The PDK used here is IHP SG13G2 with a modified .lib file: the timing, capacitance and power values were changed, while the .lef, .gds and wire RC files are unchanged. All results below are for the modified .lib, and differ from what the original PDK gives.

$ cat src/rtl/traffic_light_intersection_pkg.sv
`default_nettype none
// ============================================================================
//  Module      : traffic_pkg
//  Description : Shared state encoding and sizing helper for the
//                N-direction traffic light intersection controller.
//  Revision    : 1.0 - initial release
// ============================================================================
package traffic_pkg;

  typedef enum logic [2:0] {
    TL_IDLE   = 3'd0,
    TL_GREEN  = 3'd1,
    TL_YELLOW = 3'd2,
    TL_CLEAR  = 3'd3,
    TL_EMERG  = 3'd4
  } tl_state_e;

  // Timer must hold the largest (duration - 1) value; one spare bit keeps
  // the width non-zero for single-tick durations.
  function automatic int timer_width(input int g_ticks, input int y_ticks,
                                     input int c_ticks);
    int m;
    m = g_ticks;
    if (y_ticks > m) m = y_ticks;
    if (c_ticks > m) m = c_ticks;
    return $clog2(m) + 1;
  endfunction

endpackage
`default_nettype wire

$ cat src/rtl/tl_rr_arbiter.sv
`default_nettype none
// ============================================================================
//  Module      : tl_rr_arbiter
//  Description : Combinational round-robin picker. Returns the first set
//                request bit found searching upward from last_served+1,
//                wrapping modulo N_DIR.
//  Revision    : 1.0 - initial release
// ============================================================================
module tl_rr_arbiter #(
  parameter int N_DIR = 4
) (
  input  logic [N_DIR-1:0]         request,
  input  logic [$clog2(N_DIR)-1:0] last_served,
  output logic                     valid,
  output logic [$clog2(N_DIR)-1:0] grant_idx
);

  localparam int DIR_W = $clog2(N_DIR);

  // Scan from the farthest offset down to the nearest so the closest
  // requester after last_served is the final (winning) assignment.
  always_comb begin
    valid     = |request;
    grant_idx = '0;
    for (int k = N_DIR; k >= 1; k--) begin
      int               idx;
      logic [DIR_W-1:0] sel;
      idx = (int'(last_served) + k) % N_DIR;
      sel = DIR_W'(idx);
      if (request[sel]) grant_idx = sel;
    end
  end

endmodule
`default_nettype wire

$ cat src/rtl/traffic_light_intersection.sv
`default_nettype none
// ============================================================================
//  Module      : traffic_light_intersection
//  Description : N-direction intersection controller. Serves latched car
//                requests round-robin through GREEN/YELLOW/CLEAR phases timed
//                by a shared tick prescaler; emergency pre-empts to all-red.
//  Revision    : 1.0 - initial release
// ============================================================================
module traffic_light_intersection
  import traffic_pkg::*;
#(
  parameter int N_DIR        = 4,
  parameter int TICK_DIV     = 1,
  parameter int GREEN_TICKS  = 8,
  parameter int YELLOW_TICKS = 3,
  parameter int CLEAR_TICKS  = 2
) (
  input  logic                     clock,
  input  logic                     reset,
  input  logic [N_DIR-1:0]         car,
  input  logic                     emergency,
  output logic [N_DIR-1:0]         red,
  output logic [N_DIR-1:0]         yellow,
  output logic [N_DIR-1:0]         green,
  output logic [$clog2(N_DIR)-1:0] active_dir
);

  localparam int DIR_W = $clog2(N_DIR);
  localparam int TMR_W = timer_width(GREEN_TICKS, YELLOW_TICKS, CLEAR_TICKS);
  localparam int PS_W  = $clog2(TICK_DIV) + 1;

  if (N_DIR < 2) begin : g_chk_n_dir
    $error("N_DIR must be >= 2");
  end
  if (TICK_DIV < 1) begin : g_chk_tick_div
    $error("TICK_DIV must be >= 1");
  end
  if (GREEN_TICKS < 1 || YELLOW_TICKS < 1 || CLEAR_TICKS < 1) begin : g_chk_ticks
    $error("phase durations must be >= 1 tick");
  end

  tl_state_e        state, state_next;
  logic [N_DIR-1:0] pending;
  logic [DIR_W-1:0] last_served;
  logic [TMR_W-1:0] timer, timer_load;
  logic [PS_W-1:0]  prescaler;
  logic             tick, expired, take_grant;
  logic             arb_valid;
  logic [DIR_W-1:0] arb_grant;

  // Fresh car inputs count immediately so IDLE reacts within one edge.
  tl_rr_arbiter #(.N_DIR(N_DIR)) u_arb (
    .request     (pending | car),
    .last_served (last_served),
    .valid       (arb_valid),
    .grant_idx   (arb_grant)
  );

  assign tick    = (prescaler == PS_W'(TICK_DIV - 1));
  assign expired = tick && (timer == '0);

  // Next-state selection plus Moore lamp decode from registered state.
  always_comb begin
    state_next = state;
    take_grant = 1'b0;
    green      = '0;
    yellow     = '0;
    case (state)
      TL_IDLE: begin
        if (emergency) state_next = TL_EMERG;
        else if (arb_valid) begin
          state_next = TL_GREEN;
          take_grant = 1'b1;
        end
      end
      TL_GREEN: begin
        green[active_dir] = 1'b1;
        if (emergency || expired) state_next = TL_YELLOW;
      end
      TL_YELLOW: begin
        yellow[active_dir] = 1'b1;
        if (expired) state_next = TL_CLEAR;
      end
      TL_CLEAR: begin
        if (emergency) state_next = TL_EMERG;
        else if (expired) begin
          if (arb_valid) begin
            state_next = TL_GREEN;
            take_grant = 1'b1;
          end else begin
            state_next = TL_IDLE;
          end
        end
      end
      TL_EMERG: begin
        if (!emergency) state_next = TL_CLEAR;
      end
      default: state_next = TL_IDLE;
    endcase
    red = ~(green | yellow);
  end

  // Dwell length for the state about to be entered.
  always_comb begin
    case (state_next)
      TL_GREEN:  timer_load = TMR_W'(GREEN_TICKS - 1);
      TL_YELLOW: timer_load = TMR_W'(YELLOW_TICKS - 1);
      TL_CLEAR:  timer_load = TMR_W'(CLEAR_TICKS - 1);
      default:   timer_load = '0;
    endcase
  end

  // State register.
  always_ff @(posedge clock) begin
    if (reset) state <= TL_IDLE;
    else       state <= state_next;
  end

  // Request latching, service bookkeeping and phase timing.
  always_ff @(posedge clock) begin
    if (reset) begin
      pending     <= '0;
      active_dir  <= '0;
      last_served <= DIR_W'(N_DIR - 1);
      timer       <= '0;
      prescaler   <= '0;
    end else begin
      // The direction being granted drops its request even if its car is
      // still high; other directions keep accumulating.
      if (take_grant) begin
        pending     <= (pending | car) & ~(N_DIR'(1) << arb_grant);
        active_dir  <= arb_grant;
        last_served <= arb_grant;
      end else begin
        pending <= pending | car;
      end
      if (state_next != state) begin
        timer     <= timer_load;
        prescaler <= '0;
      end else begin
        prescaler <= tick ? '0 : prescaler + PS_W'(1);
        if (tick && timer != '0) timer <= timer - TMR_W'(1);
      end
    end
  end

endmodule
`default_nettype wire

$ cat config.mk
export PLATFORM = ihp-sg13g2
export DESIGN_NAME = traffic_light_intersection
export DESIGN_NICKNAME = d
export VERILOG_FILES = /design/src/rtl/traffic_light_intersection_pkg.sv /design/src/rtl/tl_rr_arbiter.sv /design/src/rtl/traffic_light_intersection.sv
export SDC_FILE = /design/constraint.sdc
export NUM_CORES = 1
export LEC_CHECK = 0
export CAP_MARGIN = 10
export CORE_ASPECT_RATIO = 1.1
export CORE_MARGIN = 30
export CORE_UTILIZATION = 40
export DETAILED_ROUTE_END_ITERATION = 8
export DONT_BUFFER_PORTS = 1
export LIB_FILES = /design/modified/sg13g2_stdcell_typ_1p20V_25C.lib
export PLACE_DENSITY = 0.53
export SYNTH_ARGS = -nofsm -noshare
export SYNTH_HDL_FRONTEND = slang
export SYNTH_HIERARCHICAL = 1
export SYNTH_SLANG_ARGS = --single-unit
$ cat constraint.sdc
create_clock -name clock -period 1.1 [get_ports clock]
set_input_delay 0.22 -clock clock [delete_from_list [all_inputs] [get_ports clock]]
set_output_delay 0.22 -clock clock [all_outputs]
set_load 0.05 [all_outputs]
$ cat ihp-sg13g2_excerpts/config.mk
# From ihp-sg13g2/config.mk (excerpt)
# The design's config.mk overrides what is set with ?=.
export DONT_USE_CELLS += \
sg13g2_lgcp_1 \
sg13g2_sighold \
sg13g2_slgcp_1 \
sg13g2_dfrbp_2
export IO_PLACER_V ?= Metal2
export IO_PLACER_H ?= Metal3
export CORE_MARGIN ?= 17.5
export PLACE_DENSITY ?= 0.65
export MIN_ROUTING_LAYER    ?= Metal2
export MAX_ROUTING_LAYER    ?= Metal5
$ cat ihp-sg13g2_excerpts/tech.lef
# From ihp-sg13g2/lef/sg13g2_tech.lef (excerpt)
LAYER Metal1
  TYPE ROUTING ;
  DIRECTION HORIZONTAL ;
  PITCH 0.42 ;
  WIDTH 0.16 ;
END Metal1
LAYER Metal2
  TYPE ROUTING ;
  DIRECTION VERTICAL ;
  PITCH 0.48 ;
  WIDTH 0.20 ;
END Metal2
LAYER Metal3
  TYPE ROUTING ;
  DIRECTION HORIZONTAL ;
  PITCH 0.42 ;
  WIDTH 0.20 ;
END Metal3
LAYER Metal4
  TYPE ROUTING ;
  DIRECTION VERTICAL ;
  PITCH 0.48 ;
  WIDTH 0.20 ;
END Metal4
LAYER Metal5
  TYPE ROUTING ;
  DIRECTION HORIZONTAL ;
  PITCH 0.42 ;
  WIDTH 0.20 ;
END Metal5
# From ihp-sg13g2/lef/sg13g2_stdcell.lef (excerpt)
SITE CoreSite
  CLASS CORE ;
  SIZE 0.48 BY 3.78 ;
END CoreSite
$ cat ihp-sg13g2_excerpts/setRC.tcl
# From ihp-sg13g2/setRC.tcl (excerpt)
# Resistance in kohm and capacitance in pF, per um of wire. Final timing uses extracted values instead.
set_layer_rc -layer Metal2 -resistance 2.53519E-03 -capacitance 1.69121E-04
set_layer_rc -layer Metal3 -resistance 1.54329E-03 -capacitance 1.82832E-04
set_layer_rc -layer Metal4 -resistance 6.31424E-04 -capacitance 1.66454E-04
set_layer_rc -layer Metal5 -resistance 6.84051E-04 -capacitance 8.57431E-05
set_wire_rc -signal -resistance 2.07259E-03 -capacitance 1.73072E-04
set_wire_rc -clock -resistance 2.48603E-03 -capacitance 1.44812E-04
$ cat ihp-sg13g2_excerpts/modified/cells.lib
/* modified .lib: these are not the original PDK's values */
/* Excerpt of the modified library that the flow read. It holds, for a selection of cell families,
   the type with the most instances after synthesis of run 1. It also covers part of the worst setup
   path after layout of run 1. Some of that path's arcs have their delay table, with only the index
   points near the path's slews and loads. Of an arc's conditions, only those that set its delay on
   the path are kept. Further tables are examples, with their first few index points only.
   Everything else is left out. */
/* /design/modified/sg13g2_stdcell_typ_1p20V_25C.lib (modified) */
library (sg13g2_stdcell_typ_1p20V_25C) {
  delay_model : table_lookup;
  capacitive_load_unit (1,pf);
  leakage_power_unit : "1pW";
  time_unit : "1ns";
  voltage_unit : "1V";
  nom_voltage : 1.2;
  power_lut_template (POWER_7x7ds1) {
    variable_1 : input_transition_time;
    variable_2 : total_output_net_capacitance;
  }
  lu_table_template (TIMING_DELAY_7x7ds1) {
    variable_1 : input_net_transition;
    variable_2 : total_output_net_capacitance;
  }
  power_lut_template (passive_POWER_7x1ds1) {
    variable_1 : input_transition_time;
  }
  cell (sg13g2_a21o_1) {
    area : 12.7008;
    pin (X) {
      direction : "output";
      function : "((A1*A2)+B1)";
      max_capacitance : 0.3;
      timing () {
        related_pin : "B1";
        timing_sense : positive_unate;
        timing_type : combinational;
        when : "(A1 * !A2)";
        cell_rise (TIMING_DELAY_7x7ds1) {
          index_1 ("0.0186, 0.0966");
          index_2 ("0.001, 0.0234");
          values ( \
            "0.0327942, 0.0738928", \
            "0.0539081, 0.0959741" \
          );
        }
      }
    }
    pin (A1) {
      direction : "input";
      capacitance : 0.00279911;
    }
    pin (A2) {
      direction : "input";
      capacitance : 0.00289156;
    }
    pin (B1) {
      direction : "input";
      capacitance : 0.00271058;
    }
  }
  cell (sg13g2_a21oi_1) {
    area : 9.072;
    cell_leakage_power : 153.399;
    pin (Y) {
      direction : "output";
      function : "!((A1*A2)+B1)";
      max_capacitance : 0.3;
      internal_power () {
        related_pin : "B1";
        rise_power (POWER_7x7ds1) {
          index_1 ("0.0186, 0.0966, 0.174");
          index_2 ("0.001, 0.0234, 0.039");
          values ( \
            "0.00127877, 0.00153391, 0.00151038", \
            "0.00124488, 0.00139201, 0.00141939", \
            "0.00133269, 0.00134835, 0.00138228" \
          );
        }
      }
    }
    pin (A1) {
      direction : "input";
      capacitance : 0.00310434;
    }
    pin (A2) {
      direction : "input";
      capacitance : 0.00314097;
    }
    pin (B1) {
      direction : "input";
      capacitance : 0.00296464;
    }
  }
  cell (sg13g2_and2_1) {
    area : 9.072;
    cell_leakage_power : 202.287;
    pin (X) {
      direction : "output";
      function : "(A*B)";
      max_capacitance : 0.3;
      timing () {
        related_pin : "A";
        timing_sense : positive_unate;
        timing_type : combinational;
        cell_rise (TIMING_DELAY_7x7ds1) {
          index_1 ("0.0186, 0.0966, 0.174");
          index_2 ("0.001, 0.0234, 0.039");
          values ( \
            "0.0696124, 0.141836, 0.187724", \
            "0.103412, 0.176657, 0.222466", \
            "0.125592, 0.199705, 0.24575" \
          );
        }
      }
    }
    pin (A) {
      direction : "input";
      capacitance : 0.00185607;
    }
    pin (B) {
      direction : "input";
      capacitance : 0.00185137;
    }
  }
  cell (sg13g2_buf_2) {
    area : 9.072;
    pin (X) {
      direction : "output";
      function : "A";
      max_capacitance : 0.6;
      timing () {
        related_pin : "A";
        timing_sense : positive_unate;
        timing_type : combinational;
        cell_fall (TIMING_DELAY_7x7ds1) {
          index_1 ("0.0186, 0.0966");
          index_2 ("0.001, 0.0468, 0.078");
          values ( \
            "0.0561639, 0.112763, 0.14509", \
            "0.0895424, 0.147337, 0.179742" \
          );
        }
      }
    }
    pin (A) {
      direction : "input";
      capacitance : 0.00288119;
    }
  }
  cell (sg13g2_buf_8) {
    area : 23.5872;
    cell_leakage_power : 1142.94;
    pin (X) {
      direction : "output";
      function : "A";
      max_capacitance : 2.4;
    }
    pin (A) {
      direction : "input";
      capacitance : 0.00942236;
    }
  }
  cell (sg13g2_dfrbpq_1) {
    area : 48.9888;
    cell_leakage_power : 786.195;
    pin (Q) {
      direction : "output";
      function : "IQ";
      max_capacitance : 0.3;
      timing () {
        related_pin : "CLK";
        timing_sense : non_unate;
        timing_type : rising_edge;
        cell_fall (TIMING_DELAY_7x7ds1) {
          index_1 ("0.0186, 0.0966, 0.174");
          index_2 ("0.001, 0.0234");
          values ( \
            "0.152742, 0.207027", \
            "0.189975, 0.244384", \
            "0.215005, 0.269386" \
          );
        }
      }
    }
    pin (CLK) {
      direction : "input";
      capacitance : 0.0026035;
      internal_power () {
        rise_power (passive_POWER_7x1ds1) {
          index_1 ("0.0186, 0.0966, 0.174");
          values ( \
            "0.0104945, 0.0101275, 0.0101526" \
          );
        }
      }
    }
    pin (D) {
      direction : "input";
      capacitance : 0.00133444;
    }
    pin (RESET_B) {
      direction : "input";
      capacitance : 0.00478146;
    }
    ff (IQ,IQN) {
      clear : "RESET_B'";
      clocked_on : "CLK";
      next_state : "D";
    }
  }
  cell (sg13g2_inv_1) {
    area : 5.4432;
    cell_leakage_power : 149.948;
    pin (Y) {
      direction : "output";
      function : "!(A)";
      max_capacitance : 0.3;
      timing () {
        related_pin : "A";
        timing_sense : negative_unate;
        timing_type : combinational;
        cell_rise (TIMING_DELAY_7x7ds1) {
          index_1 ("0.0186, 0.0966");
          index_2 ("0.001, 0.0234");
          values ( \
            "0.0203591, 0.0840479", \
            "0.0394351, 0.126105" \
          );
        }
      }
    }
    pin (A) {
      direction : "input";
      capacitance : 0.00260938;
    }
  }
  cell (sg13g2_mux2_1) {
    area : 18.144;
    cell_leakage_power : 384.289;
    pin (X) {
      direction : "output";
      function : "(!S*A0)+(S*A1)";
      max_capacitance : 0.3;
      timing () {
        related_pin : "A0";
        timing_sense : positive_unate;
        timing_type : combinational;
        cell_rise (TIMING_DELAY_7x7ds1) {
          index_1 ("0.0186, 0.0966, 0.174");
          index_2 ("0.001, 0.0234");
          values ( \
            "0.0676534, 0.128128", \
            "0.0980647, 0.158824", \
            "0.118759, 0.180283" \
          );
        }
      }
    }
    pin (A0) {
      direction : "input";
      capacitance : 0.00211322;
    }
    pin (A1) {
      direction : "input";
      capacitance : 0.0021923;
    }
    pin (S) {
      direction : "input";
      capacitance : 0.00383824;
    }
  }
  cell (sg13g2_nand2_1) {
    area : 7.2576;
    cell_leakage_power : 112.119;
    pin (Y) {
      direction : "output";
      function : "!(A*B)";
      max_capacitance : 0.3;
      timing () {
        related_pin : "A";
        timing_sense : negative_unate;
        timing_type : combinational;
        cell_rise (TIMING_DELAY_7x7ds1) {
          index_1 ("0.0186, 0.0966");
          index_2 ("0.001, 0.0234, 0.039");
          values ( \
            "0.013858, 0.0529848, 0.0793586", \
            "0.0266604, 0.0790029, 0.106318" \
          );
        }
      }
    }
    pin (A) {
      direction : "input";
      capacitance : 0.00297251;
    }
    pin (B) {
      direction : "input";
      capacitance : 0.00306746;
    }
  }
  cell (sg13g2_nor2_1) {
    area : 7.2576;
    cell_leakage_power : 165.847;
    pin (Y) {
      direction : "output";
      function : "!(A+B)";
      max_capacitance : 0.3;
      internal_power () {
        related_pin : "B";
        rise_power (POWER_7x7ds1) {
          index_1 ("0.0186, 0.0966, 0.174");
          index_2 ("0.001, 0.0234");
          values ( \
            "0.00120234, 0.00142722", \
            "0.00115744, 0.00129088", \
            "0.00124038, 0.00127898" \
          );
        }
      }
    }
    pin (A) {
      direction : "input";
      capacitance : 0.00301027;
    }
    pin (B) {
      direction : "input";
      capacitance : 0.00288987;
    }
  }
  cell (sg13g2_nor3_1) {
    area : 9.072;
    pin (Y) {
      direction : "output";
      function : "!(A+B+C)";
      max_capacitance : 0.3;
      timing () {
        related_pin : "C";
        timing_sense : negative_unate;
        timing_type : combinational;
        cell_fall (TIMING_DELAY_7x7ds1) {
          index_1 ("0.0186, 0.0966");
          index_2 ("0.001, 0.0234");
          values ( \
            "0.0174208, 0.0535141", \
            "0.0346191, 0.0871934" \
          );
        }
      }
    }
    pin (A) {
      direction : "input";
      capacitance : 0.00298087;
    }
    pin (B) {
      direction : "input";
      capacitance : 0.00299204;
    }
    pin (C) {
      direction : "input";
      capacitance : 0.00286977;
    }
  }
  cell (sg13g2_o21ai_1) {
    area : 9.072;
    cell_leakage_power : 183.628;
    pin (Y) {
      direction : "output";
      function : "!((A1+A2)*B1)";
      max_capacitance : 0.3;
      timing () {
        related_pin : "A1";
        timing_sense : negative_unate;
        timing_type : combinational;
        cell_rise (TIMING_DELAY_7x7ds1) {
          index_1 ("0.0186, 0.0966");
          index_2 ("0.001, 0.0234");
          values ( \
            "0.0487943, 0.163248", \
            "0.0696043, 0.186903" \
          );
        }
      }
    }
    pin (A1) {
      direction : "input";
      capacitance : 0.00262981;
    }
    pin (A2) {
      direction : "input";
      capacitance : 0.00260567;
    }
    pin (B1) {
      direction : "input";
      capacitance : 0.00250351;
    }
  }
  cell (sg13g2_or2_1) {
    area : 9.072;
    cell_leakage_power : 257.365;
    pin (X) {
      direction : "output";
      function : "(A+B)";
      max_capacitance : 0.3;
      timing () {
        related_pin : "B";
        timing_sense : positive_unate;
        timing_type : combinational;
        cell_fall (TIMING_DELAY_7x7ds1) {
          index_1 ("0.0186, 0.0966");
          index_2 ("0.001, 0.0234, 0.039");
          values ( \
            "0.0937578, 0.164367, 0.20345", \
            "0.128595, 0.200147, 0.239584" \
          );
        }
      }
    }
    pin (A) {
      direction : "input";
      capacitance : 0.00266625;
    }
    pin (B) {
      direction : "input";
      capacitance : 0.00248089;
    }
  }
  cell (sg13g2_tiehi) {
    area : 7.2576;
    cell_leakage_power : 77.2279;
    pin (L_HI) {
      direction : "output";
      function : "1";
    }
  }
  cell (sg13g2_xor2_1) {
    area : 14.5152;
    cell_leakage_power : 375.179;
    pin (X) {
      direction : "output";
      function : "(A^B)";
      max_capacitance : 0.3;
      timing () {
        related_pin : "A";
        timing_sense : non_unate;
        timing_type : combinational;
        cell_rise (TIMING_DELAY_7x7ds1) {
          index_1 ("0.0186, 0.0966, 0.174");
          index_2 ("0.001, 0.0234, 0.039");
          values ( \
            "0.0575517, 0.186854, 0.275412", \
            "0.0855928, 0.219292, 0.308138", \
            "0.102753, 0.246597, 0.336188" \
          );
        }
      }
    }
    pin (A) {
      direction : "input";
      capacitance : 0.00448131;
    }
    pin (B) {
      direction : "input";
      capacitance : 0.00400578;
    }
  }
}
(results with the modified .lib)
Yosys cells after proc, flatten, opt, wreduce, memory -nomap -nowiden
Cells that the tools add are included.
- register bits after elaboration: 16
- bits of input ports: 7
- $add $sub $neg: 6
- magnitude comparators: 6
- eq/ne operators: 8
- shifts and indexed selects: 1
- mux-type cells: 34
- bitwise operators: 6
- reductions and logical operators: 10
- operators by type and width (operator ; number):
    $mux W3 ; 7
    $mux W4 ; 5
    $lt A2 B3 Y1 const B ; 5
    $pmux W3 S5 ; 1
    $eq A3 B2 Y1 const B ; 4
    $mux W1 ; 10
    $pmux W3 S3 ; 1
    $bmux W1 S2 ; 4
    $mux W2 ; 4
    $not A4 Y4 ; 2
    $or A4 B4 Y4 ; 2
    $eq A3 B1 Y1 const B ; 2
    $add A2 B1 Y2 const B ; 2
    $add A2 B2 Y2 const B ; 2
    $and A4 B4 Y4 ; 1
    $logic_not A4 Y1 ; 1
    $reduce_bool A4 Y1 ; 1
    $reduce_or A4 Y1 ; 1
    $shl A1 B2 Y4 const A ; 1
    $sub A4 B1 Y4 const B ; 1
    $eq A3 B3 Y1 const B ; 1
    $logic_and A1 B1 Y1 ; 3
    $logic_not A3 Y1 ; 1
    $ne A3 B3 Y1 ; 1
    8 further kinds ; 8

Logic depth before layout (Yosys ltp)
Gate-level depths: netlist of run 1.
- depth in word-level cells: 11
- depth in mapped cells: 8
- depth with buffers taken out: 7

Modules after synthesis
The synthesis of run 1 kept the hierarchy.
- by module, submodules not included (module ; instances ; cells each ; area an instance (um^2) ; sequential area each (um^2)):
    traffic_light_intersection ; 1 ; 132 ; 1845.2 ; 783.8
    tl_rr_arbiter ; 1 ; 15 ; 141.5 ; 0.0

Least setup slack after synthesis of run 1
No wires, ideal clock.
- path type: reg-to-output
- from: register state[1]
- to: output port red[0]
- arrival: 1.079 ns
- slack: -0.199 ns
- stages on the path, launching flop included: 6
- buffers on the path: 1
- path through: dfrbpq_1 -> buf_4 -> nor2b_1 -> nand2_1 -> nor3_1 -> nor2_1
- cells in the longest elaborated chain, start to end: 4
- elaborated cells between the ends (all ways): 6
- those cells by class: eq/ne (2); mux (2); bitwise (2)
- ends and longest elaborated chain (item ; RTL line ; RTL):
    start, declared ; traffic_light_intersection.sv:42 ; tl_state_e state, state_next;
    start signal, assigned ; traffic_light_intersection.sv:116 ; else state <= state_next;
    $eq A3 B2 Y1 ; traffic_light_intersection.sv:68 ; case (state)
    $mux W4 ; traffic_light_intersection.sv:68 ;
    named net yellow[0] ; traffic_light_intersection.sv:23 ; output logic [N_DIR-1:0] yellow,
    $or A4 B4 Y4 ; traffic_light_intersection.sv:100 ; red = ~(green | yellow);
    $not A4 Y4 ; traffic_light_intersection.sv:100 ;
    end, declared ; traffic_light_intersection.sv:22 ; output logic [N_DIR-1:0] red,
The timed path passes the listed nets, and every way through them passes these cells.

Worst setup path in the final report of run 1
- from: register pending[1]
- to: register timer[0]
- cells in the longest elaborated chain, start to end: 9
- elaborated cells between the ends (all ways): 15
- those cells by class: eq/ne (4); mux (8); bitwise (1); reduce/logical (2)
- ends and longest elaborated chain (item ; RTL line ; RTL):
    start, declared ; traffic_light_intersection.sv:43 ; logic [N_DIR-1:0] pending;
    start signal, assigned ; traffic_light_intersection.sv:131 ; pending <= (pending | car) & ~(N_DIR'(1) << arb_grant);
    start signal, assigned ; traffic_light_intersection.sv:135 ; pending <= pending | car;
    $or A4 B4 Y4 * ; traffic_light_intersection.sv:53 ; .request (pending | car),
    $reduce_or A4 Y1 * ; tl_rr_arbiter.sv:23 ; valid = |request;
    named net arb_valid ; traffic_light_intersection.sv:48 ; logic arb_valid;
    $mux W1 ; traffic_light_intersection.sv:87 ; if (arb_valid) begin
    $mux W3 ; traffic_light_intersection.sv:86 ; else if (expired) begin
    $mux W3 ; traffic_light_intersection.sv:85 ; if (emergency) state_next = TL_EMERG;
    $pmux W3 S5 * ; traffic_light_intersection.sv:68 ;
    $eq A3 B2 Y1 or $eq A3 B1 Y1 (tied branches) ; traffic_light_intersection.sv:105 ; case (state_next)
    $pmux W3 S3 ; traffic_light_intersection.sv:105 ;
    $mux W4 ; traffic_light_intersection.sv:137 ; if (state_next != state) begin
    end signal, assigned ; traffic_light_intersection.sv:138 ; timer <= timer_load;
    end signal, assigned ; traffic_light_intersection.sv:142 ; if (tick && timer != '0) timer <= timer - TMR_W'(1);
    end, declared ; traffic_light_intersection.sv:45 ; logic [TMR_W-1:0] timer, timer_load;
Mark *: on every way through the listed nets, which the timed path passes. The rest lies on a longest branch.
A chain may end at the register's enable or synchronous reset.

The excerpt's cells in the synthesized netlist of run 1
- instances and area (cell ; number ; total area (um^2)):
    nor2_1 ; 26 ; 188.7
    dfrbpq_1 ; 16 ; 783.8
    a21oi_1 ; 16 ; 145.2
    nand2_1 ; 14 ; 101.6
    inv_1 ; 11 ; 59.9
    nor3_1 ; 8 ; 72.6
    or2_1 ; 8 ; 72.6
    and2_1 ; 4 ; 36.3
    o21ai_1 ; 4 ; 36.3
    buf_8 ; 2 ; 47.2
    a21o_1 ; 2 ; 25.4
    mux2_1 ; 1 ; 18.1
    xor2_1 ; 1 ; 14.5
    buf_2 ; 1 ; 9.1
    tiehi ; 1 ; 7.3
    other types (15) ; 32 ; 368.2
    total ; 147 ; 1986.7

Slew, load and delay along the final worst setup path of run 1
With extracted wires. A load is pins plus wire; the timer also models wire resistance, so a delay can differ from the table's value at that load.
- path type: reg-to-reg
- launch clock arrival: 0.1651 ns
- arc by arc (cell ; timing arc ; edges ; wire delay to the input (ns) ; slew at the input (ns) ; load (pF) ; cell delay (ns)):
    dfrbpq_1 ; CLK->Q ; rise->fall ; 0.0000 ; 0.0305 ; 0.0030 ; 0.1632
    or2_1 ; B->X ; fall->fall ; 0.0000 ; 0.0196 ; 0.0076 ; 0.1150
    or4_1 ; A->X ; fall->fall ; 0.0001 ; 0.0434 ; 0.0143 ; 0.2681
    nor4_2 ; D->Y ; fall->rise ; 0.0002 ; 0.0851 ; 0.0028 ; 0.0683
    and2_1 ; A->X ; rise->rise ; 0.0000 ; 0.0672 ; 0.0038 ; 0.0996
    nor3_1 ; C->Y ; rise->fall ; 0.0000 ; 0.0316 ; 0.0060 ; 0.0290
    buf_2 ; A->X ; fall->fall ; 0.0000 ; 0.0410 ; 0.0254 ; 0.0959
    nor3_2 ; B->Y ; fall->rise ; 0.0004 ; 0.0470 ; 0.0039 ; 0.0632
    a21o_1 ; B1->X ; rise->rise ; 0.0000 ; 0.0462 ; 0.0018 ; 0.0418
- arrival: 1.1101 ns
- data required time: 1.1583 ns
- slack: 0.0481 ns

(results with the modified .lib)
==> Flow_metrics.wiki, run 1 <==
{| class="wikitable"
! Metric !! Value
|-
| Post-route minimum period || 1.05 ns
|-
| Data arrival at the endpoint of the critical path || 1.11 ns
|-
| First-pass iteration count of the detailed router || 4
|-
| Seq/Total Area, Yosys || 39.5%
|-
| Maximum fanout count along the critical path || 4
|-
| Critical Path Start Type || flip-flop
|-
| Yosys top cell area share || 39.5%
|-
| Length in cells of the worst reg-to-reg path || 8
|-
| Number of buffers inserted by port buffering || 0
|-
| Maximum number of pins on one net before global-route repair || 13
|-
| Max Root-Sink Buffers || 2
|-
| Slack of the worst reg-to-reg path || 0.05 ns
|-
| Starting density of the core || 41.5%
|-
| Flip-flop and latch count after synthesis || 16
|-
| Outcome || completed
|-
| Total global-route track usage || 3.16%
|-
| Slew at the pin closest to its max-slew limit || 0.213 ns
|-
| Vias post-DR || 1064
|-
| Cell types with the largest area share after synthesis || dfrbpq_1 (39%), nor2_1 (9.5%), a21oi_1 (7.3%)
|-
| Layout Nets || 202
|-
| Height of the die || 134 um
|-
| Distinct cell type count of the synthesized netlist || 30
|-
| Antenna violations before repair || 0
|-
| Setup violations, final || 0
|-
| Setup skew after layout || 0.00154 ns
|-
| Worst flop-to-flop path endpoint || timer[0]$_SDFFE_PP0P_
|-
| Number of max-cap violations || 0
|-
| Primary FF master, synth || dfrbpq_1
|-
| Via count of the first global-routing pass || 979
|-
| Hold path endpoint || active_dir[1]$_SDFFE_PP0P_
|-
| Worst supply voltage drop on vdd || 3770 uV
|-
| Tcrit/Tclk final || 95.6%
|-
| Vias per inst || 5.51
|-
| Die Wd || 127 um
|-
| Mapped Avg Cell Area || 13.5 um^2
|-
| Synthesis warning total || 4
|-
| Crit path kind || reg2reg
|-
| Layout Cell Area excl Fill || 2400 um^2
|-
| Die area || 17000 um^2
|-
| Routed length per placed instance || 20.4 um
|-
| Fill cell count || 306
|-
| Maximum frequency from static timing analysis || 951 MHz
|-
| CORE AREA || 4790 um^2
|-
| Detailed-routing wirelength on Metal2 || 2.56 mm
|-
| Metal4 WL post-DR || 112 um
|-
| TAP cells || 0
|-
| Mapped Cells || 147
|-
| Antenna fix cells || 0
|-
| H-tree depth reported by CTS || 2
|-
| Uppermost signal routing layer after detailed routing || Metal4
|-
| Final HPWL DP || 3.17 mm
|-
| Kind of end point of the critical path || flip-flop
|-
| Wire length of the first global-routing pass || 5.99 mm
|-
| Post-route ant nets || 0
|-
| GPL Wtd Cong || 0.456
|-
| Number of slew-limit violations in the final report || 0
|-
| Cts hold-fix bufs || 0
|-
| Clock latency of the later-clocked register in the worst-skew pair || 0.17 ns
|-
| CP Data Required Time || 1.16 ns
|-
| Total CTS buffers || 5
|-
| Worst hold path cell count || 1
|-
| Core Util, Final || 50.1%
|-
| Fraction of final layout cells sized beyond drive strength 1 || 15.5%
|-
| Sum of Metal3 wire segment lengths after detailed routing || 1.26 mm
|-
| Most instantiated cells after synthesis || nor2_1 (26), a21oi_1 (16), dfrbpq_1 (16)
|-
| Total area of multi-input combinational cells || 1090 um^2
|-
| Site Rows || 19
|-
| Total congestion overflow || 0
|-
| Pleak || 215 nW
|-
| Power density of the placed cells || 621 nW/um^2
|-
| Worst reg2reg path startpoint || pending[1]$_SDFF_PP0_
|-
| CTS tree || done
|-
| DRC violations left || 0
|-
| Post-synthesis cell type with the largest combined area || dfrbpq_1
|-
| HP Start || reset
|-
| Max-fanout violation count || 0
|-
| Final-layout worst hold slack || 0.0932 ns
|-
| Netlist area before placement || 1990 um^2
|-
| Area growth from synthesis to layout || 20.8%
|-
| Final Hold Violating Endpoints || 0
|-
| Placement Cell Area || 2270 um^2
|-
| Routed WL || 3.94 mm
|-
| RSZ-0062 raised after global routing || true
|-
| Clk slew on worst S/H paths || 0.03 ns
|-
| Sequential cell area in the final layout || 784 um^2
|-
| I/O pins || 21
|-
| Path class of the lowest-slack min-delay path || in2reg
|-
| Drt first-iter violations || 70
|-
| Max-Slew Margin vs Limit || 91.5%
|-
| Most used standard cell by instance count after synthesis || nor2_1
|-
| Total number of clock tree sinks || 16
|-
| Clk root buf || buf_4
|}
critical path, stage by stage, from the launching register on:
cell	delay (ns)
dfrbpq_1	0.16
or2_1	0.12
or4_1	0.27
nor4_2	0.07
and2_1	0.10
nor3_1	0.03
buf_2	0.10
nor3_2	0.06
a21o_1	0.04
report_power, final:
part           internal, mW  switching, mW
clock                 0.136          0.127
sequential            0.823         0.0446
combinational         0.113          0.247
total                  1.07          0.419
cells by family (layout without fill, tap and decap cells):
logic type	count (synthesis)	count (layout)	share of synthesized area, %
AOI/OAI and AO/OA	30	30	15.9
xor gates and xnor gates	1	1	0.731
muxes	1	1	0.913
DFF	16	16	39.5
buffers and inverters	16	47	7.31
other	2	17	0.731
and+or+nand+nor	81	81	35.0
per-stage QoR:
step	TNS [ns]	total power, mW	std cells	setup WS (ns)
finish	0	1.49	193	0.0481
global route	-0.136	1.57	193	-0.0337
CTS	0	1.49	192	0.00355
detailed placement	-0.163	1.22	186	-0.0492
global placement	-0.113	1.22	186	-0.0370
floorplan	-0.155	1.14	162	-0.0399
cell type report:
type	count	share of cell area (%)
Clock buffer	5	3.02
Timing Repair Buffer	31	11.3
Inverter	11	2.65
Sequential cell	16	32.7
Multi-Input combinational cell	113	45.3
Tie cell	17	5.14
state kept, by name, indices dropped and copies added, names as in the netlist:
register / count
pending: 4
timer: 4
state: 3
active_dir: 2
last_served: 2
prescaler: 1
how the worst max path moves through the flow:
stage | from | to | slack [ns] | cells after the start
floorplan | state[1]$_SDFF_PP0_ | red[3] | -0.04 | 5
finish | pending[1]$_SDFF_PP0_ | timer[0]$_SDFFE_PP0P_ | 0.05 | 8
global placement | car[1] | timer[2]$_SDFFE_PP0P_ | -0.04 | 7
detailed placement | car[1] | timer[3]$_SDFFE_PP0P_ | -0.05 | 7
CTS | pending[2]$_SDFF_PP0_ | timer[0]$_SDFFE_PP0P_ | 0.004 | 8
global route | pending[1]$_SDFF_PP0_ | timer[2]$_SDFFE_PP0P_ | -0.03 | 7
per-layer routing:
layer,global-route usage [%],up-vias
Metal5,0,-
Metal2,9.37,459
Metal1,-,579
Metal4,0,0
Metal3,3.92,26
cells in the final DEF, fill, tap and decap left out:
cell type,synthesis,routed
buf_2,1,9
dfrbpq_1,16,16
and4_1,1,1
or2_2,1,1
buf_4,2,9
a21oi_1,16,16
a221oi_1,4,4
or2_1,8,8
xor2_1,1,1
a21oi_2,2,2
nand2_1,14,14
nand3_1,1,1
or4_1,1,1
and2_1,4,4
nor2b_1,4,4
nor3_2,1,4
o21ai_1,4,4
nor2_2,1,1
mux2_1,1,1
tielo,1,1
inv_1,11,9
nor3_1,8,5
nand2b_1,6,6
nor4_1,4,2
tiehi,1,16
a22oi_1,2,2
buf_1,0,18
inv_2,0,2
nor2_1,26,26
nand3b_1,1,1
nor4_2,0,2
a21o_1,2,2
timing repair:
item / 4_1_cts / 5_1_grt
endpoints found under the setup margin: 3 / 13
setup buffers: 1 / 1
pin swaps: 1 / 5
resized for setup: 1 / 12
Power figures use the tool's default switching activity.
==> run 2, diff against run 1 <==
--- a/config.mk
+++ b/config.mk
@@ -7,10 +7,11 @@
 export LEC_CHECK = 0
 export CAP_MARGIN = 10
 export CORE_ASPECT_RATIO = 1.1
-export CORE_MARGIN = 30
+export CORE_MARGIN = 25
 export CORE_UTILIZATION = 40
 export DETAILED_ROUTE_END_ITERATION = 8
 export DONT_BUFFER_PORTS = 1
+export HOLD_SLACK_MARGIN = 0.15
 export LIB_FILES = /design/modified/sg13g2_stdcell_typ_1p20V_25C.lib
 export PLACE_DENSITY = 0.53
 export SYNTH_ARGS = -nofsm -noshare
(results with the modified .lib)
==> Flow_metrics.wiki, run 2 (synthesized netlist as in run 1, its figures left out) <==
{| class="wikitable"
! Metric !! Value
|-
| GPL Wtd Cong || 0.464
|-
| Total global-route track usage || 3.95%
|-
| Area growth from synthesis to layout || 25.7%
|-
| Switching power || 444 uW
|-
| CTS tree || done
|-
| Max-fanout violation count || 0
|-
| Maximum frequency from static timing analysis || 920 MHz
|-
| H-tree depth reported by CTS || 2
|-
| Routed WL || 4.06 mm
|-
| CORE AREA || 4790 um^2
|-
| Part of the total power dissipated in sequential elements || 57.2%
|-
| Clk root buf || buf_4
|-
| Clk network pwr share || 17.3%
|-
| Data arrival at the endpoint of the critical path || 1.13 ns
|-
| Total CTS buffers || 5
|-
| Worst path max stage delay || 0.26 ns
|-
| Cell type of the slowest stage on the worst timing path || or4_1
|-
| CP Data Required Time || 1.14 ns
|-
| Pleak || 212 nW
|-
| Post-route ant nets || 0
|-
| DRC violations left || 0
|-
| Setup skew after layout || 0.00343 ns
|-
| Tcrit/Tclk final || 98.8%
|-
| Site Rows || 19
|-
| CP cell instances || or2_1 -> or4_1 -> nor4_1 -> and2_1 -> nor3_1 -> or2_1 -> a221oi_1
|-
| Height of the die || 124 um
|-
| Kind of end point of the critical path || flip-flop
|-
| Max-Slew Margin vs Limit || 91.4%
|-
| Relative contribution of combinational cells to total power || 25.5%
|-
| Drt first-iter violations || 102
|-
| I/O pins || 21
|-
| Via count of the first global-routing pass || 1050
|-
| Int Pwr || 1.08 mW
|-
| Sequential cell area in the final layout || 786 um^2
|-
| Slack of the worst reg-to-reg path || 0.01 ns
|-
| Number of slew-limit violations in the final report || 0
|-
| Fraction of final layout cells sized beyond drive strength 1 || 22.1%
|-
| Critical Path Source || pending[0]$_SDFF_PP0_
|-
| Path class of the lowest-slack min-delay path || in2reg
|-
| Maximum number of pins on one net before global-route repair || 12
|-
| Final Hold Violating Endpoints || 0
|-
| TAP cells || 0
|-
| Vias post-DR || 1077
|-
| Wire length of the first global-routing pass || 6.37 mm
|-
| Max Root-Sink Buffers || 2
|-
| Clock latency of the later-clocked register in the worst-skew pair || 0.17 ns
|-
| Antenna violations before repair || 0
|-
| First-pass iteration count of the detailed router || 4
|-
| Worst hold path cell count || 3
|-
| Worst supply voltage drop on vdd || 3420 uV
|-
| Total number of clock tree sinks || 16
|-
| Die area || 14500 um^2
|-
| Fraction of power spent switching nets || 29.1%
|-
| Routed length per placed instance || 20.8 um
|-
| Total area of multi-input combinational cells || 1120 um^2
|-
| Number of buffers inserted by port buffering || 0
|-
| Fill cell count || 301
|-
| Outcome || completed
|-
| Worst Path Buf+Inv || 0
|-
| Largest registers || pending (4), timer (4), state (3)
|-
| Crit path kind || reg2reg
|-
| RSZ-0062 raised after global routing || true
|-
| Number of max-cap violations || 0
|-
| Dominant cell type by count on the critical path || or2_1
|-
| Total congestion overflow || 0
|-
| Die Wd || 117 um
|-
| HP Start || reset
|-
| Post-route minimum period || 1.09 ns
|-
| Final HPWL DP || 3.12 mm
|-
| Number of logic stages on the critical path including buffering || 7
|-
| Worst flop-to-flop path endpoint || timer[2]$_SDFFE_PP0P_
|-
| Worst reg2reg path startpoint || pending[0]$_SDFF_PP0_
|-
| Commonest non-fill, non-tap cell in the layout || nor2_1
|-
| Critical Path Start Type || flip-flop
|-
| Setup violations, final || 0
|-
| Power density of the placed cells || 613 nW/um^2
|-
| Length in cells of the worst reg-to-reg path || 7
|-
| Vias per inst || 5.52
|-
| Placement Cell Area || 2250 um^2
|-
| Starting density of the core || 41.5%
|-
| Layout Nets || 204
|-
| Setup crit end || timer[2]$_SDFFE_PP0P_
|-
| Clk slew on worst S/H paths || 0.03 ns
|-
| Slew at the pin closest to its max-slew limit || 0.216 ns
|-
| Maximum fanout count along the critical path || 3
|-
| Gate family responsible for the most delay along the worst path || simple AND/OR/NAND/NOR gates
|-
| Layout Cell Area excl Fill || 2500 um^2
|-
| Leading cell types in the layout, fill and taps excluded || nor2_1 (23), tiehi (16), buf_1 (16), dfrbpq_1 (15), a21oi_1 (14)
|-
| Antenna fix cells || 0
|-
| TNS Setup || 0 ns
|}
==> run 2: cell types whose count changed in the layout (fill, tap and decap cells not counted), sizes merged <==
cell         change
dlygate4sd3      +2
==> run 2: repair_timing <==
action                     CTS  global route
resized for setup            4            25
setup endpoints to repair    6            22
hold buffers                 2             0
hold endpoints to repair    11             0
setup buffers                1             2
pin swaps                    1            10
==> run 2: worst register-to-register path, delay by kind of cell (launching register included) <==
family | cells | stage delay, ns
AND/OR/NAND/NOR | 6 | 0.73
AO/OA/AOI/OAI | 1 | 0.07
flip-flops | 1 | 0.17
==> run 2: through the flow <==
step / worst slack, ns / hold WS [ns] / std cells / util (%) / total power [mW]
detailed placement: -0.0528 / 0.272 / 184 / 47.0 / 1.22
global placement: -0.0294 / 0.272 / 184 / 47.0 / 1.22
CTS: 0.00506 / 0.157 / 192 / 49.5 / 1.50
finish: 0.0127 / 0.167 / 195 / 52.1 / 1.53
global route: -0.0546 / 0.155 / 195 / 52.1 / 1.63
floorplan: -0.0399 / 0.264 / 162 / - / 1.14
==> run 2: layout make-up <==
cell class	instances	share of cell area, %
multi-input combinational	113	45.0
sequential	16	31.5
clock buffer	5	2.91
inverter	11	2.76
tie	17	4.94
timing repair buffer	33	12.9
==> run 2: layer usage <==
layer / track usage (%) / vias up / wire, um
Metal1: - / 590 / -
Metal2: 11.4 / 469 / 2620
Metal3: 5.15 / 18 / 1320
Metal4: 0.0319 / 0 / 107
Metal5: 0 / - / 0
==> run 2: how the worst min path moves through the flow <==
stage | endpoint | slack, ns
after global routing | pending[1]$_SDFF_PP0_ | 0.16
after CTS | pending[1]$_SDFF_PP0_ | 0.16
after floorplan | timer[3]$_SDFFE_PP0P_ | 0.26
after global placement | active_dir[0]$_SDFFE_PP0P_ | 0.27
final | pending[0]$_SDFF_PP0_ | 0.17
after detailed placement | active_dir[0]$_SDFFE_PP0P_ | 0.27
==> run 2: power by group through the flow <==
stage	clock network (mW)	logic, mW	registers (mW)
5_1_grt	0.308	0.438	0.881
3_5_place_dp	0	0.343	0.878
2_1_floorplan	0	0.268	0.873
4_1_cts	0.276	0.353	0.871
6_report	0.265	0.390	0.874
3_3_place_gp	0	0.341	0.877
==> run 3, diff against run 2 <==
--- a/config.mk
+++ b/config.mk
@@ -13,8 +13,9 @@
 export DONT_BUFFER_PORTS = 1
 export HOLD_SLACK_MARGIN = 0.15
 export LIB_FILES = /design/modified/sg13g2_stdcell_typ_1p20V_25C.lib
-export PLACE_DENSITY = 0.53
+export PLACE_DENSITY = 0.54
+export REMOVE_ABC_BUFFERS = 1
+export SETUP_SLACK_MARGIN = 0.1
 export SYNTH_ARGS = -nofsm -noshare
 export SYNTH_HDL_FRONTEND = slang
-export SYNTH_HIERARCHICAL = 1
 export SYNTH_SLANG_ARGS = --single-unit
(results with the modified .lib)
==> Flow_metrics.wiki, run 3 <==
{| class="wikitable"
! Metric !! Value
|-
| Number of buffers inserted by port buffering || 0
|-
| Core Util, Final || 60.7%
|-
| Total global-route track usage || 4.47%
|-
| Most instantiated cells after synthesis || nor2_1 (25), dfrbpq_1 (16), a21oi_1 (14)
|-
| Number of max-cap violations || 0
|-
| Die Wd || 115 um
|-
| Fraction of power spent switching nets || 33.3%
|-
| Seq/Total Area, Yosys || 42.1%
|-
| H-tree depth reported by CTS || 2
|-
| I/O pins || 21
|-
| Final setup slack of the worst path || 0.00729 ns
|-
| Mapped Cells || 136
|-
| Clock latency of the later-clocked register in the worst-skew pair || 0.18 ns
|-
| Post-synthesis cell type with the largest combined area || dfrbpq_1
|-
| Maximum number of pins on one net before global-route repair || 15
|-
| Flip-flop and latch count after synthesis || 16
|-
| Routed WL || 4.43 mm
|-
| Distinct cell type count of the synthesized netlist || 26
|-
| Area growth from synthesis to layout || 42.6%
|-
| Total CTS buffers || 5
|-
| Antenna fix cells || 0
|-
| Synthesis warning total || 1
|-
| Leading cell types in the layout, fill and taps excluded || buf_1 (24), tiehi (16), nor2_1 (14), a21oi_1 (14)
|-
| DP Worst Slack || 0.0302 ns
|-
| Yosys top cell area share || 42.1%
|-
| Commonest non-fill, non-tap cell in the layout || buf_1
|-
| Clk network pwr share || 12.1%
|-
| Via count of the first global-routing pass || 1069
|-
| Worst Path Buf+Inv || 0
|-
| Pleak || 176 nW
|-
| Setup skew after layout || 0.00552 ns
|-
| Setup violations, final || 0
|-
| Die area || 14000 um^2
|-
| Tcrit/Tclk final || 99.3%
|-
| TAP cells || 0
|-
| Worst supply voltage drop on vdd || 7210 uV
|-
| Height of the die || 122 um
|-
| CTS tree || done
|-
| Maximum frequency from static timing analysis || 915 MHz
|-
| RSZ-0062 raised after global routing || true
|-
| Final HPWL DP || 3.05 mm
|-
| Site Rows || 18
|-
| Worst path max stage delay || 0.23 ns
|-
| Final Hold Violating Endpoints || 0
|-
| Fill cell count || 244
|-
| Clk root buf || buf_2
|-
| Post-route ant nets || 0
|-
| Total congestion overflow || 0
|-
| Max-fanout violation count || 0
|-
| Layout Nets || 206
|-
| Number of slew-limit violations in the final report || 0
|-
| Routed length per placed instance || 22.5 um
|-
| CORE AREA || 4380 um^2
|-
| Crit path kind || reg2reg
|-
| Max-Slew Margin vs Limit || 91.7%
|-
| Most used standard cell by instance count after synthesis || nor2_1
|-
| Drt first-iter violations || 95
|-
| Starting density of the core || 42.6%
|-
| CP cell instances || or3_1 -> or3_1 -> and3_1 -> or3_1 -> a21o_1 -> a21oi_2
|-
| Netlist area before placement || 1860 um^2
|-
| Dominant cell type by count on the critical path || or3_1
|-
| Switching power || 569 uW
|-
| Relative contribution of combinational cells to total power || 35.1%
|-
| DRC violations left || 0
|-
| Largest registers || pending (4), timer (4), state (3)
|-
| Antenna violations before repair || 0
|-
| Primary FF master, synth || dfrbpq_1
|-
| Critical Path Start Type || flip-flop
|-
| Maximum fanout count along the critical path || 5
|-
| GPL Wtd Cong || 0.450
|-
| Fraction of final layout cells sized beyond drive strength 1 || 22.3%
|-
| Mapped Avg Cell Area || 13.7 um^2
|-
| Outcome || completed
|-
| Kind of end point of the critical path || flip-flop
|-
| Post-route minimum period || 1.09 ns
|-
| Wire length of the first global-routing pass || 6.62 mm
|-
| Int Pwr || 1.14 mW
|-
| Cell type of the slowest stage on the worst timing path || or3_1
|-
| Max Root-Sink Buffers || 2
|-
| Part of the total power dissipated in sequential elements || 52.8%
|-
| Vias post-DR || 1171
|-
| Cell types with the largest area share after synthesis || dfrbpq_1 (42%), nor2_1 (9.7%), a21oi_1 (6.8%)
|-
| Pwr Total || 1.71 mW
|-
| Path class of the lowest-slack min-delay path || in2reg
|-
| First-pass iteration count of the detailed router || 4
|-
| Total number of clock tree sinks || 16
|-
| Vias per inst || 5.94
|-
| TNS Setup || 0 ns
|-
| Slew at the pin closest to its max-slew limit || 0.207 ns
|-
| CP Data Required Time || 1.17 ns
|-
| Gate family responsible for the most delay along the worst path || simple AND/OR/NAND/NOR gates
|-
| Power density of the placed cells || 642 nW/um^2
|-
| Data arrival at the endpoint of the critical path || 1.16 ns
|-
| Clk slew on worst S/H paths || 0.05 ns
|}
==> run 3: cell types whose count changed after synthesis, moves of 3 or more <==
cell and delta:
o21ai_1 +9, or2_1 -6, nand2_1 -4, nor3_1 +4
a221oi_1 -3, inv_1 -3, nand2b_1 -3, or3_1 +3
==> run 3: cells by family (layout without fill, tap and decap cells) <==
kind of cell	after synthesis	count (layout)	share of synthesized area (%)
flops	16	16	42.1
compound gates	36	36	19.1
buf+inv	9	55	3.60
other cells	2	17	0.779
xor+xnor	1	1	0.779
simple gates	72	72	33.7
==> run 3: per-layer routing <==
metal	vias to the layer above	GRT usage, %	wire length [um]
Metal1	597	-	-
Metal2	525	12.4	2670
Metal3	49	5.96	1500
Metal4	0	0.345	262
Metal5	-	0	0
==> run 3: what timing repair did <==
item                       4_1_cts  5_1_grt
setup endpoints to repair       17       24
setup buffers                    8        6
hold buffers                     2        2
gates resized for setup         37       18
pin swaps                        5        9
hold endpoints to repair        11       12
==> run 3: stage by stage <==
step	std cells	hold slack [ns]	cell area [um^2]
2_1_floorplan	150	0.255	1950
3_3_place_gp	174	0.273	2150
3_5_place_dp	174	0.275	2150
4_1_cts	189	0.0874	2460
5_1_grt	197	0.0702	2660
6_report	197	0.0888	2660
==> run 3: worst paths after layout <==
kind | slack (ns) | start | to | cells after the start
max | 0.007 | prescaler$_SDFF_PP0_ | timer[0]$_SDFFE_PP0P_ | 6
min reg2reg | 0.30 | last_served[0]$_SDFFE_PP1P_ | last_served[0]$_SDFFE_PP1P_ | 2
min | 0.09 | reset | state[0]$_SDFF_PP0_ | 1
max reg2reg | 0.007 | prescaler$_SDFF_PP0_ | timer[0]$_SDFFE_PP0P_ | 6
==> run 3: layout make-up <==
cell class                 instances  area, um^2  share of cell area, %
tie                               17         123                   4.64
multi-input combinational        109        1080                   40.6
timing repair buffer              42         561                   21.1
inverter                           8        58.1                   2.19
sequential                        16         789                   29.7
clock buffer                       5        45.4                   1.71
==> run 3: power by group through the flow <==
stage               sequential (mW)  combinational (mW)  clock, mW
floorplan                     0.922               0.286          0
global placement              0.904               0.438          0
detailed placement            0.906               0.439          0
CTS                           0.893               0.523      0.212
global route                  0.909               0.662      0.238
finish                        0.900               0.599      0.206
